==> src/rtl/seq_gen_1010.sv <==
// rtl/seq_gen_1010.sv - serial pattern transmitter with valid/ready bit stream (optional SEQ_GEN_ERR_INJ_EN)
module seq_gen_1010 #(
    parameter int               PAT_W   = 4,
    parameter logic [PAT_W-1:0] PATTERN = 4'b1010,
    parameter int               REPS_W  = 4,
    parameter int               GAP     = 2
) (
    input  logic              clk,
    input  logic              reset,
    input  logic              start,
    input  logic [REPS_W-1:0] reps,
    input  logic              bit_ready,
`ifdef SEQ_GEN_ERR_INJ_EN
    input  logic              err_inj,
`endif
    output logic              bit_out,
    output logic              bit_valid,
    output logic              busy,
    output logic              done
);

    localparam int IDX_W = $clog2(PAT_W);
    localparam int GAP_W = (GAP > 1) ? $clog2(GAP) : 1;
    localparam logic [IDX_W-1:0] IDX_MAX  = IDX_W'(PAT_W - 1);
    localparam logic [GAP_W-1:0] GAP_LOAD = (GAP > 0) ? GAP_W'(GAP - 1) : '0;

    typedef enum logic [1:0] {
        S_IDLE = 2'd0,
        S_SEND = 2'd1,
        S_GAP  = 2'd2,
        S_FIN  = 2'd3
    } state_t;

    state_t            state, state_n;
    logic [IDX_W-1:0]  idx, idx_n;
    logic [REPS_W-1:0] reps_left, reps_left_n;
    logic [GAP_W-1:0]  gap_cnt, gap_cnt_n;
    logic              bit_out_n, bit_valid_n, busy_n, done_n;
    logic              err_pend;
    logic              err_flag_n;

`ifdef SEQ_GEN_ERR_INJ_EN
    logic err_flag;
    // An injection request is only honoured while a burst is running.
    assign err_pend = err_flag | (err_inj & busy);
`else
    assign err_pend = 1'b0;
`endif

    // Next-state, counters and next registered outputs.
    always_comb begin
        state_n     = state;
        idx_n       = idx;
        reps_left_n = reps_left;
        gap_cnt_n   = gap_cnt;
        err_flag_n  = err_pend;
        bit_out_n   = 1'b0;
        bit_valid_n = 1'b0;
        busy_n      = 1'b0;
        done_n      = 1'b0;

        case (state)
            S_IDLE: begin
                if (start && (reps != '0)) begin
                    state_n     = S_SEND;
                    reps_left_n = reps;
                    idx_n       = IDX_MAX;
                end
            end
            S_SEND: begin
                if (bit_ready) begin
                    if (idx == '0) begin
                        if (reps_left > REPS_W'(1)) begin
                            reps_left_n = reps_left - REPS_W'(1);
                            if (GAP > 0) begin
                                state_n   = S_GAP;
                                gap_cnt_n = GAP_LOAD;
                            end else begin
                                idx_n = IDX_MAX;
                            end
                        end else begin
                            state_n     = S_FIN;
                            reps_left_n = '0;
                        end
                    end else begin
                        idx_n = idx - IDX_W'(1);
                    end
                end
            end
            S_GAP: begin
                if (gap_cnt == '0) begin
                    state_n = S_SEND;
                    idx_n   = IDX_MAX;
                end else begin
                    gap_cnt_n = gap_cnt - GAP_W'(1);
                end
            end
            S_FIN: begin
                state_n = S_IDLE;
            end
            default: begin
                state_n = S_IDLE;
            end
        endcase

        case (state_n)
            S_SEND: begin
                bit_valid_n = 1'b1;
                busy_n      = 1'b1;
                if ((state == S_SEND) && !bit_ready) begin
                    // Stalled: the presented bit (possibly inverted) must not change.
                    bit_out_n = bit_out;
                end else if ((idx_n == '0) && err_pend) begin
                    bit_out_n  = ~PATTERN[0];
                    err_flag_n = 1'b0;
                end else begin
                    bit_out_n = PATTERN[idx_n];
                end
            end
            S_GAP: begin
                busy_n = 1'b1;
            end
            S_FIN: begin
                done_n = 1'b1;
            end
            default: begin
                busy_n = 1'b0;
            end
        endcase
    end

    // State, counters and registered outputs; reset aborts any burst at once.
    always_ff @(posedge clk or negedge reset) begin
        if (!reset) begin
            state     <= S_IDLE;
            idx       <= '0;
            reps_left <= '0;
            gap_cnt   <= '0;
            bit_out   <= 1'b0;
            bit_valid <= 1'b0;
            busy      <= 1'b0;
            done      <= 1'b0;
`ifdef SEQ_GEN_ERR_INJ_EN
            err_flag  <= 1'b0;
`endif
        end else begin
            state     <= state_n;
            idx       <= idx_n;
            reps_left <= reps_left_n;
            gap_cnt   <= gap_cnt_n;
            bit_out   <= bit_out_n;
            bit_valid <= bit_valid_n;
            busy      <= busy_n;
            done      <= done_n;
`ifdef SEQ_GEN_ERR_INJ_EN
            err_flag  <= err_flag_n;
`endif
        end
    end

endmodule

==> config.mk <==
export PLATFORM = asap7
export DESIGN_NAME = seq_gen_1010
export DESIGN_NICKNAME = d
export VERILOG_FILES = /design/src/rtl/seq_gen_1010.sv
export SDC_FILE = /design/constraint.sdc
export NUM_CORES = 1
export LEC_CHECK = 0
export BUFFER_PORTS_ARGS = -buffer_cell BUFx2_ASAP7_75t_R
export CAP_MARGIN = 25
export CORE_ASPECT_RATIO = 1.4
export CORE_MARGIN = 1.5
export CORE_UTILIZATION = 40
export CORNER = BC
export CTS_BUF_LIST = BUFx4_ASAP7_75t_R BUFx8_ASAP7_75t_R
export DETAILED_ROUTE_END_ITERATION = 8
export GPL_TIMING_DRIVEN = 0
export SLEW_MARGIN = 20
export SYNTH_ARGS = -nofsm -noshare
export SYNTH_HDL_FRONTEND = slang
export SYNTH_SLANG_ARGS = --single-unit
==> constraint.sdc <==
# times in ps, capacitances in fF
create_clock -name clk -period 215 [get_ports clk]
set_input_delay 32.25 -clock clk [delete_from_list [all_inputs] [get_ports clk]]
set_output_delay 32.25 -clock clk [all_outputs]
set_load 1 [all_outputs]
======== Word level (Yosys, flattened, before mapping) ========
Cells that the tools add are included.
storage, ports and cells
  output and inout port bits .............. 4
  input port bits ......................... 8
  word-level logic and storage cells ...... 63
  bits in read-only memories .............. 0
  memories kept ........................... 0
  memory bits (writable) .................. 0
  bits in registers ....................... 13
  bits in latches ......................... 0
cells by class
  $lt $le $gt $ge ......................... 2
  muxes and demuxes ....................... 28
  shifts and indexed selects .............. 0
  multipliers ............................. 0
  equal/unequal tests ..................... 11
  reduce and logical (&&, ||, !) cells .... 11
  bitwise logic cells ..................... 0
  add/subtract/negate cells ............... 3
  divide/modulo/power cells ............... 0
operator list
  operator             number
  $mux 2               8
  $mux 4               4
  $mux 1               11
  $ne 2x2->1 const B   5
  $eq 2x2->1 const B   4
  $pmux 2 s4           1
  $pmux 4 s2           1
  $reduce_and 4->1     2
  $pmux 2 s3           1
  $eq 2x1->1 const B   2
  $gt 4x1->1 const B   1
  $logic_not 2->1      2
  $reduce_bool 2->1    2
  $reduce_bool 4->1    1
  $sub 4x1->4 const B  1
  $lt 2x3->1 const B   1
  $bmux 1 s2           1
  $logic_and 1x1->1    2
  $pmux 1 s2           1
  $reduce_or 2->1      1
  $sub 2x1->2 const B  1
  $logic_not 1->1      1
  $sub 1x1->1 const B  1

======== Longest topological paths before layout ========
Gate-level depths: netlist of the first run.
  word-level depth ........................ 8
  mapped depth ............................ 6
  depth with buffers taken out ............ 4

======== Worst setup path before layout of the first run ========
Ideal clock, no wire load.
  kind .................................... reg-to-reg
  start point ............................. reg state[1]
  end point ............................... reg busy
  data arrival time ....................... 151.0 ps
  required time ........................... 199.8 ps
  stages on the path, launching flop included .. 6
  slack ................................... 48.9 ps
  cells stage by stage .................... DFFASRHQNx1 AND3x1 AO32x1 OR2x2 BUFx4f XOR2x1
RTL lines
  item                                             line  RTL
  start, declared                                  34    state_t state, state_n;
  start signal, assigned                           147   state <= state_n;
  $eq 2x2->1, or another cell as far along         62    case (state)
  $pmux 2 s4 *                                     62
  named net state_n[0]                             34
  $eq 2x1->1 / $eq 2x2->1 (equally long branches)  106   case (state_n)
  $reduce_or 2->1 (no source line) *               --
  $mux 1 *                                         106
  named net busy_n                                 38    logic bit_out_n, bit_valid_n, busy_n, done_n;
  end signal, assigned                             153   busy <= busy_n;
  end, declared                                    18    output logic busy,
Mark *: on every way through the listed nets, which the timed path passes. The rest lies on a longest branch.
A chain may end at the register's enable or synchronous reset.

======== Final worst setup path of the first run ========
Same ends and word-level chain as after synthesis.

==> results of run 1 <==
[worst reg2reg max path, stage by stage (launching register included)]
cell	delay, ps
DFFASRHQNx1	61
AND3x1	25
AO32x1	29
OR2x2	20
BUFx4f	13
XOR2x1	14
[cells in the final DEF (no fill, tap or decap), types with 3 or more instances in the layout]
| cell type | netlist | routed |
|---|---|---|
| OAI21x1 | 3 | 3 |
| AND3x1 | 5 | 5 |
| BUFx4 | 0 | 4 |
| TIEHIx1 | 1 | 13 |
| DFFASRHQNx1 | 13 | 13 |
| AND2x2 | 3 | 3 |
| OR3x1 | 3 | 3 |
| OA21x2 | 3 | 3 |
| INVx1 | 11 | 11 |
| BUFx2 | 0 | 12 |
[registers in the layout, indices dropped and copies added, names as in the netlist]
register / flops
bit_out: 1
bit_valid: 1
busy: 1
done: 1
gap_cnt: 1
idx: 2
reps_left: 4
state: 2
[metal layers]
metal / vias to the layer above / GRT usage, %
M4: 6 / 1.441
M2: 406 / 8.645
M7: - / 0
M5: 0 / 1.884
M1: 284 / -
M6: 0 / 0
M3: 24 / 6.325
[cells by family after synthesis]
kind of cell | share of synthesized area, %
other cells | 0.4202
simple gates | 17.79
compound gates | 24.51
xor+xnor | 1.681
flops | 47.34
buf+inv | 8.263
[worst paths after layout]
| check | to | slack [ps] | depth (start not counted) |
|---|---|---|---|
| worst max-delay path | busy$_DFF_PN0_ | 39 | 5 |
| worst min-delay path | reps_left[0]$_DFFE_PN0P_ | 9 | 2 |
| worst max register to register | busy$_DFF_PN0_ | 39 | 5 |
| worst min register to register | reps_left[2]$_DFFE_PN0P_ | 42 | 1 |
| max in group asynchronous | gap_cnt$_DFFE_PN0P_ | 196 | 2 |
| min in group clk | reps_left[2]$_DFFE_PN0P_ | 9 | 3 |
[stage by stage]
| step | hold WS (ps) | total power (uW) | instance area [um2] | setup slack, ps |
|---|---|---|---|---|
| final | 9.163 | 541.7 | 13.44 | 39.19 |
| after global routing | 9.161 | 562.5 | 13.44 | 34.31 |
| after CTS | 8.936 | 543.5 | 13.44 | 39.21 |
| after detailed placement | 36.52 | 470.7 | 12.96 | 40.85 |
| after global placement | 36.54 | 468.7 | 12.96 | 39.80 |
| after floorplan | 15.35 | 429.5 | 10.94 | 48.87 |
[power groups by stage]
stage | sequential, uW | combinational (uW) | clock [uW]
after floorplan | 190 | 240 | 0
after global placement | 195 | 274 | 0
after detailed placement | 195 | 276 | 0
after CTS | 193 | 277 | 73.9
after global routing | 196 | 289 | 77.8
final | 193 | 276 | 73.1
[Yosys cell counts]
master	number
AO22x1	2
AND2x2	3
AO32x1	2
OA31x2	1
OA21x2	3
NAND3x1	1
OR3x1	3
AND3x1	5
INVx2	2
OR2x2	2
AND5x1	1
OA33x2	1
OAI21x1	3
BUFx4f	1
OR4x1	1
DFFASRHQNx1	13
NOR3x1	1
AO21x1	1
AO32x2	1
NAND2x1	2
INVx1	11
BUFx6f	1
XOR2x1	1
OAI22x1	2
OA211x2	2
AOI22x1	2
TIEHIx1	1
[cell type report]
| type | instances | share of cell area [%] |
|---|---|---|
| tap | 42 | 9.111 |
| clock buffer | 4 | 3.037 |
| buffer | 2 | 1.952 |
| tie | 13 | 4.230 |
| sequential | 13 | 36.66 |
| multi-input combinational | 40 | 34.06 |
| inverter | 13 | 4.447 |
| timing repair buffer | 12 | 6.508 |
==> results.yml, run 1 <==
route:
  wl_m4_um: 11
  top_layer: "M5"
  firstDrtPassIters: 2
  routed_wl_um: 178
  drc: 0
  m2_length_um: 77
  routedWlPerCell_um: 1.281
  ant_nets: 0
  drt_first_iter_violations: 51
  wl_m3_um: 84
  routed-via-count: 720
  vias_per_cell: 5.180
sta:
  max_freq_mhz: 5688
  tns_ps: 0
  hold_viol: 0
  slew_headroom_pct: 83.80
  clock_skew_ps: 1.507
  period_share_pct: 81.77
  setup_viol_count_final: 0
  fin_crit_ps: 175.8
  rsz0062_at_grt: "no"
  worst_slew_pin_slew_ps: 51.85
  slew_violations: 0
setup_path:
  worstPathArrival_ps: 199
  critPathLaunchType: "flip-flop"
  required_ps: 238
  path_delay_family: "flip-flops"
  slowest_stage: "DFFASRHQNx1"
  slowest_delay_ps: 61
  cp_num_buf_inv: 1
  crit_type: "flip-flop to flip-flop"
  reg2reg_from: "state[1]$_DFF_PN0_"
  crit_path_start: "state[1]$_DFF_PN0_"
  path_max_fanout: 8
  worstPathCellList: "AND3x1, AO32x1, OR2x2, BUFx4f, XOR2x1"
  end_kind: "flip-flop"
pwr:
  p_sw_share_pct: 37.25
  comb_power_share_pct: 50.9
  vdd_drop_max_mv: 15.53
  seq_power_share_pct: 35.6
  p_clk_share_pct: 13.5
  power_density_mw_per_mm2: 40300
  internal_power_uw: 339.9
  power.switching_uw: 201.8
  p_leak_uw: 0.005871
cells_and_area:
  fillers: 133
  multi_input_area_um2: 4.578
  ff_latch_area_um2: 4.928
  final_util_pct: 55.58
  diodes: 0
  final_nets: 106
  finalNonFillerCells: 139
  layout-drive-gt1-share_pct: 34.02
  area_growth_pct: 29.13
floorplan:
  start_util_pct: 43.04
  fp.dieW_um: 7.311
  die_h_um: 9.035
  core_um2: 24.19
  num_rows: 21
  ios: 12
  die-area_um2: 66.05
clock_network:
  clkTransAtPathRegs_ps: 13
  numCtsBuffers: 3
  cts_hold_buf: 1
  cts_max_path_buffers: 2
  cts_tree: "built"
  htreeDepth: 1
  post-cts-setup-buffer-count: 0
  cts.sinks: 13
  cts_resized: 0
  ctsRootBufferMaster: "BUFx4"
  clk_latency_ps: 36
grt:
  grt_start_max_net_pins: 14
  track_usage_pct: 3.688
  overflow: 0
  grt_pass1_vias: 661
  grt_pass1_wl_um: 299
placed_design:
  dpl.hpwl_um: 143.5
  placed_cells: 134
  port_buffers: 11
  gp_congestion: 0.5058
yosys:
  yosysTopAreaCell: "DFFASRHQNx1"
  netlist_area_um2: 10.41
  ys_ff_latch: 13
  ys_types: 27
  synth_warnings: 1
  synth.avg_cell_area_um2: 0.1509
  yosysSeqAreaShare_pct: 47.34
  ys_top_cells_by_area: "DFFASRHQNx1 (47%), INVx1 (4.6%), AND3x1 (4.2%), OAI21x1 (3.4%), OA21x2 (2.9%)"
  synth_top_area_share_pct: 47.34
  netlist_instances: 69
job:
  drv_cap: 0
worst_hold_path:
  hold_path_class: "input pin to asynchronous set/reset pin"
outcome:
  run_status: "finished, final reports clean"
Note: power is estimated with default switching activity, not from simulation.
==> run 2, diff against run 1 <==
clock period = 180 ps   (was 215 ps; I/O delays follow)
==> results.yml, run 2 (synthesis results as in run 1) <==
clock_network:
  cts_tree: "built"
  cts_max_path_buffers: 2
  ctsRootBufferMaster: "BUFx4"
  clk_latency_ps: 36
  cts_resized: 0
  cts.sinks: 13
  htreeDepth: 1
  clkTransAtPathRegs_ps: 13
  numCtsBuffers: 3
grt:
  grt_pass1_wl_um: 299
  grt_start_max_net_pins: 14
  track_usage_pct: 3.688
  grt_pass1_vias: 661
  overflow: 0
sta:
  fin_crit_ps: 171.9
  rsz0062_at_grt: "no"
  max_freq_mhz: 5818
  period_share_pct: 95.49
  clock_skew_ps: 1.516
  tns_ps: 0
  hold_viol: 0
  setup_viol_count_final: 0
  slew_headroom_pct: 86.12
  slew_violations: 0
  worst_slew_pin_slew_ps: 44.42
cells_and_area:
  final_cell_mix: "DFFASRHQNx1 (13), TIEHIx1 (13), BUFx2 (12)"
  largest_reg_flops: 4
  regMostFlops: "reps_left"
  area_growth_pct: 29.97
  finalNonFillerCells: 140
  largest_registers: "reps_left x4, idx x2, state x2"
  diodes: 0
  stdcell_area_um2: 13.53
  final_nets: 107
  layout-drive-gt1-share_pct: 34.69
setup_path:
  slowest_delay_ps: 42
  path_max_fanout: 8
  ff2ff_setup_slack_ps: 8
  worstPathCellList: "BUFx6f, AND3x1, AO32x1, OR2x2, BUFx4f, XOR2x1"
  reg2reg_from: "state[0]$_DFF_PN0_"
  r2r-end: "busy$_DFF_PN0_"
  slowest_stage: "DFFASRHQNx1"
  critPathLaunchType: "flip-flop"
  required_ps: 203
  reg2reg_depth: 6
  crit_type: "flip-flop to flip-flop"
  worstPathArrival_ps: 195
  end_kind: "flip-flop"
placed_design:
  placed_cells: 134
  place_area_um2: 12.96
  gp_congestion: 0.5058
  dpl.hpwl_um: 143.5
  port_buffers: 11
floorplan:
  die-area_um2: 66.05
  num_rows: 21
  ios: 12
  fp.dieW_um: 7.311
  core_um2: 24.19
  start_util_pct: 43.04
  die_h_um: 9.035
route:
  ant_nets: 0
  drt_first_iter_violations: 50
  drc: 0
  vias_per_cell: 5.257
  routed-via-count: 736
  firstDrtPassIters: 2
  routed_wl_um: 179
  routedWlPerCell_um: 1.279
pwr:
  power.switching_uw: 241.5
  vdd_drop_max_mv: 18.58
  comb_power_share_pct: 51.3
  p_sw_share_pct: 37.16
  p_clk_share_pct: 13.5
  power_density_mw_per_mm2: 48030
  internal_power_uw: 408.4
  seq_power_share_pct: 35.2
  p_leak_uw: 0.006010
worst_hold_path:
  hold_path_class: "input pin to asynchronous set/reset pin"
job:
  drv_cap: 0
outcome:
  run_status: "finished, final reports clean"
[run 2: cell types whose count changed in the layout (fill, tap and decap cells not counted)]
| cell | change |
|---|---|
| BUFx3 | +1 |
[run 2: worst max-delay path: cells and delay by family, from the launching register on]
family | cells | cell delay [ps]
AO/OA/AOI/OAI | 1 | 29
XOR/XNOR | 1 | 14
buffers and inverters | 2 | 30
flip-flops | 1 | 42
AND/OR/NAND/NOR | 2 | 41
[run 2: through the flow]
step | hold WS, ps | power, uW | utilization (%) | worst slack (ps)
floorplan | 10.10 | 513.0 | - | 13.87
detailed placement | 31.27 | 562.3 | 53.59 | 5.848
finish | 3.816 | 649.9 | 55.94 | 8.114
global route | 3.911 | 674.7 | 55.94 | 4.374
global placement | 31.29 | 559.8 | 53.59 | 4.797
CTS | 3.686 | 649.1 | 55.58 | 4.209
[run 2: what timing repair did]
action | in CTS | in global routing
hold buffers | 1 | 0
endpoints found under the setup margin | 0 | 1
hold endpoints to repair | 13 | 0
setup buffers | 0 | 1
[run 2: metal layers]
metal	track usage, %	wire, um	vias to the layer above
M1	-	-	286
M2	8.645	78	416
M3	6.325	82	28
M4	1.441	13	6
M5	1.884	5	0
M6	0	0	0
M7	0	0	-
[run 2: worst max path at each step]
stage / to / from / cells past startpoint / slack, ps
final: busy$_DFF_PN0_ / state[0]$_DFF_PN0_ / 6 / 8
after floorplan: busy$_DFF_PN0_ / state[1]$_DFF_PN0_ / 5 / 14
after detailed placement: busy$_DFF_PN0_ / state[1]$_DFF_PN0_ / 5 / 6
after global placement: busy$_DFF_PN0_ / state[1]$_DFF_PN0_ / 5 / 5
after global routing: busy$_DFF_PN0_ / state[0]$_DFF_PN0_ / 6 / 4
after CTS: busy$_DFF_PN0_ / state[1]$_DFF_PN0_ / 5 / 4
[run 2: area by class of cell]
class                   count  area [um2]
well taps                  42       1.225
flip-flops and latches     13       4.928
multi-input cells          40       4.578
fillers                   134       10.66
plain buffers               2      0.2624
tie cells                  13      0.5686
clock buffers               4      0.4082
repair buffers             13      0.9623
inverters                  13      0.5978
[run 2: power by group through the flow]
stage                     logic (uW)  registers (uW)  clock network, uW
after global routing             349             233               93.0
after floorplan                  286             227                  0
after detailed placement         330             233                  0
after CTS                        330             231               88.3
after global placement           327             233                  0
final                            333             229               87.5
==> run 3, diff against run 2 <==
CORE_UTILIZATION = 30   (was 40)
SLEW_MARGIN = 0   (was 20)
==> results.yml, run 3 (synthesis results as in run 1) <==
placed_design:
  port_buffers: 11
  placed_cells: 142
  place_area_um2: 13.19
  dpl.hpwl_um: 145.2
  gp_congestion: 0.4739
  post-place-ws_ps: 5.420
floorplan:
  ios: 12
  fp.dieW_um: 7.978
  start_util_pct: 31.38
  num_rows: 25
  core_um2: 33.17
  die_h_um: 9.969
  die-area_um2: 79.53
setup_path:
  reg2reg_depth: 5
  crit_path_start: "state[1]$_DFF_PN0_"
  ff2ff_setup_slack_ps: 8
  path_max_fanout: 6
  reg2reg_from: "state[1]$_DFF_PN0_"
  end_kind: "flip-flop"
  r2r-end: "busy$_DFF_PN0_"
  worstPathArrival_ps: 195
  crit_type: "flip-flop to flip-flop"
  critPathLaunchType: "flip-flop"
  required_ps: 203
clock_network:
  clkTransAtPathRegs_ps: 13
  numCtsBuffers: 3
  cts_resized: 0
  htreeDepth: 1
  cts_max_path_buffers: 2
  ctsRootBufferMaster: "BUFx4"
  cts.sinks: 13
  clk_latency_ps: 37
  cts_tree: "built"
cells_and_area:
  largest_registers: "reps_left x4, idx x2, state x2"
  stdcell_area_um2: 13.94
  layout-drive-gt1-share_pct: 36.00
  area_growth_pct: 33.90
  largest_reg_flops: 4
  final_nets: 109
  multi_input_area_um2: 4.578
  fillers: 170
  finalNonFillerCells: 150
  regMostFlops: "reps_left"
  ff_latch_area_um2: 4.928
  final_cell_mix: "DFFASRHQNx1 (13), TIEHIx1 (13), BUFx2 (12)"
  diodes: 0
route:
  drt_first_iter_violations: 53
  wl_m3_um: 99
  routedWlPerCell_um: 1.247
  routed-via-count: 749
  top_layer: "M5"
  m2_length_um: 70
  drc: 0
  vias_per_cell: 4.993
  wl_m4_um: 11
  firstDrtPassIters: 3
  ant_nets: 0
  routed_wl_um: 187
grt:
  grt_start_max_net_pins: 14
  grt_pass1_wl_um: 306
  grt_pass1_vias: 713
  overflow: 0
  track_usage_pct: 3.043
sta:
  tns_ps: 0
  rsz0062_at_grt: "no"
  hold_viol: 0
  max_freq_mhz: 5816
  clock_skew_ps: 1.607
  slew_headroom_pct: 86.09
  fin_ws_ps: 8.070
  fin_crit_ps: 171.9
  setup_viol_count_final: 0
  period_share_pct: 95.52
  worst_slew_pin_slew_ps: 44.51
  slew_violations: 0
job:
  drv_cap: 0
pwr:
  vdd_drop_max_mv: 11.61
  p_leak_uw: 0.006289
  power_density_mw_per_mm2: 47140
outcome:
  run_status: "finished, final reports clean"
worst_hold_path:
  hold_path_class: "input pin to asynchronous set/reset pin"
-- run 3: changes by cell type in the layout (fill, tap and decap cells not counted), sizes merged --
cell	delta
BUF	+2
-- run 3: per-stage QoR --
step	power, uW	util [%]	hold slack [ps]
2_1_floorplan	513.0	-	10.10
4_1_cts	652.3	41.23	3.797
3_3_place_gp	561.3	39.78	31.34
6_report	657.1	42.02	2.868
3_5_place_dp	562.8	39.78	31.28
5_1_grt	682.7	42.02	2.942
-- run 3: per-layer routing --
layer  vias up  global-route usage, %
M6           0                      0
M2         420                  6.348
M4           9                  1.301
M7           -                      0
M3          30                  6.065
M1         290                      -
M5           0                  1.086
-- run 3: area by class of cell --
class | instances | share of cell area [%]
tie | 13 | 4.079
sequential | 13 | 35.36
timing repair buffer | 15 | 8.159
clock buffer | 4 | 2.929
multi-input combinational | 40 | 32.85
tap | 50 | 10.46
inverter | 13 | 4.289
buffer | 2 | 1.883
-- run 3: power by group --
group          total [uW]  internal (uW)  leakage (uW)  switching (uW)
clock network        88.3           52.8      0.000304            35.5
registers             229            183       0.00151            45.9
logic                 340            177       0.00447             162
-- run 3: worst max-delay path by stage --
| stage | endpoint | slack (ps) | depth (start not counted) |
|---|---|---|---|
| 6_report | busy$_DFF_PN0_ | 8 | 5 |
| 5_1_grt | busy$_DFF_PN0_ | 4 | 6 |
| 4_1_cts | busy$_DFF_PN0_ | 3 | 5 |
| 3_5_place_dp | bit_out$_DFFE_PN0P_ | 5 | 4 |
| 3_3_place_gp | busy$_DFF_PN0_ | 4 | 5 |
| 2_1_floorplan | busy$_DFF_PN0_ | 14 | 5 |
-- run 3: critical path, stage by stage, from the launching register on --
cell and delay, ps:
DFFASRHQNx1 56, AND3x1 24, AO32x1 29, OR2x2 20
BUFx4f 13, XOR2x1 14
-- run 3: repair_timing --
action,CTS,global route
setup endpoints to repair,0,2
hold buffers,1,0
setup buffers,0,3
endpoints found under the hold margin,13,0
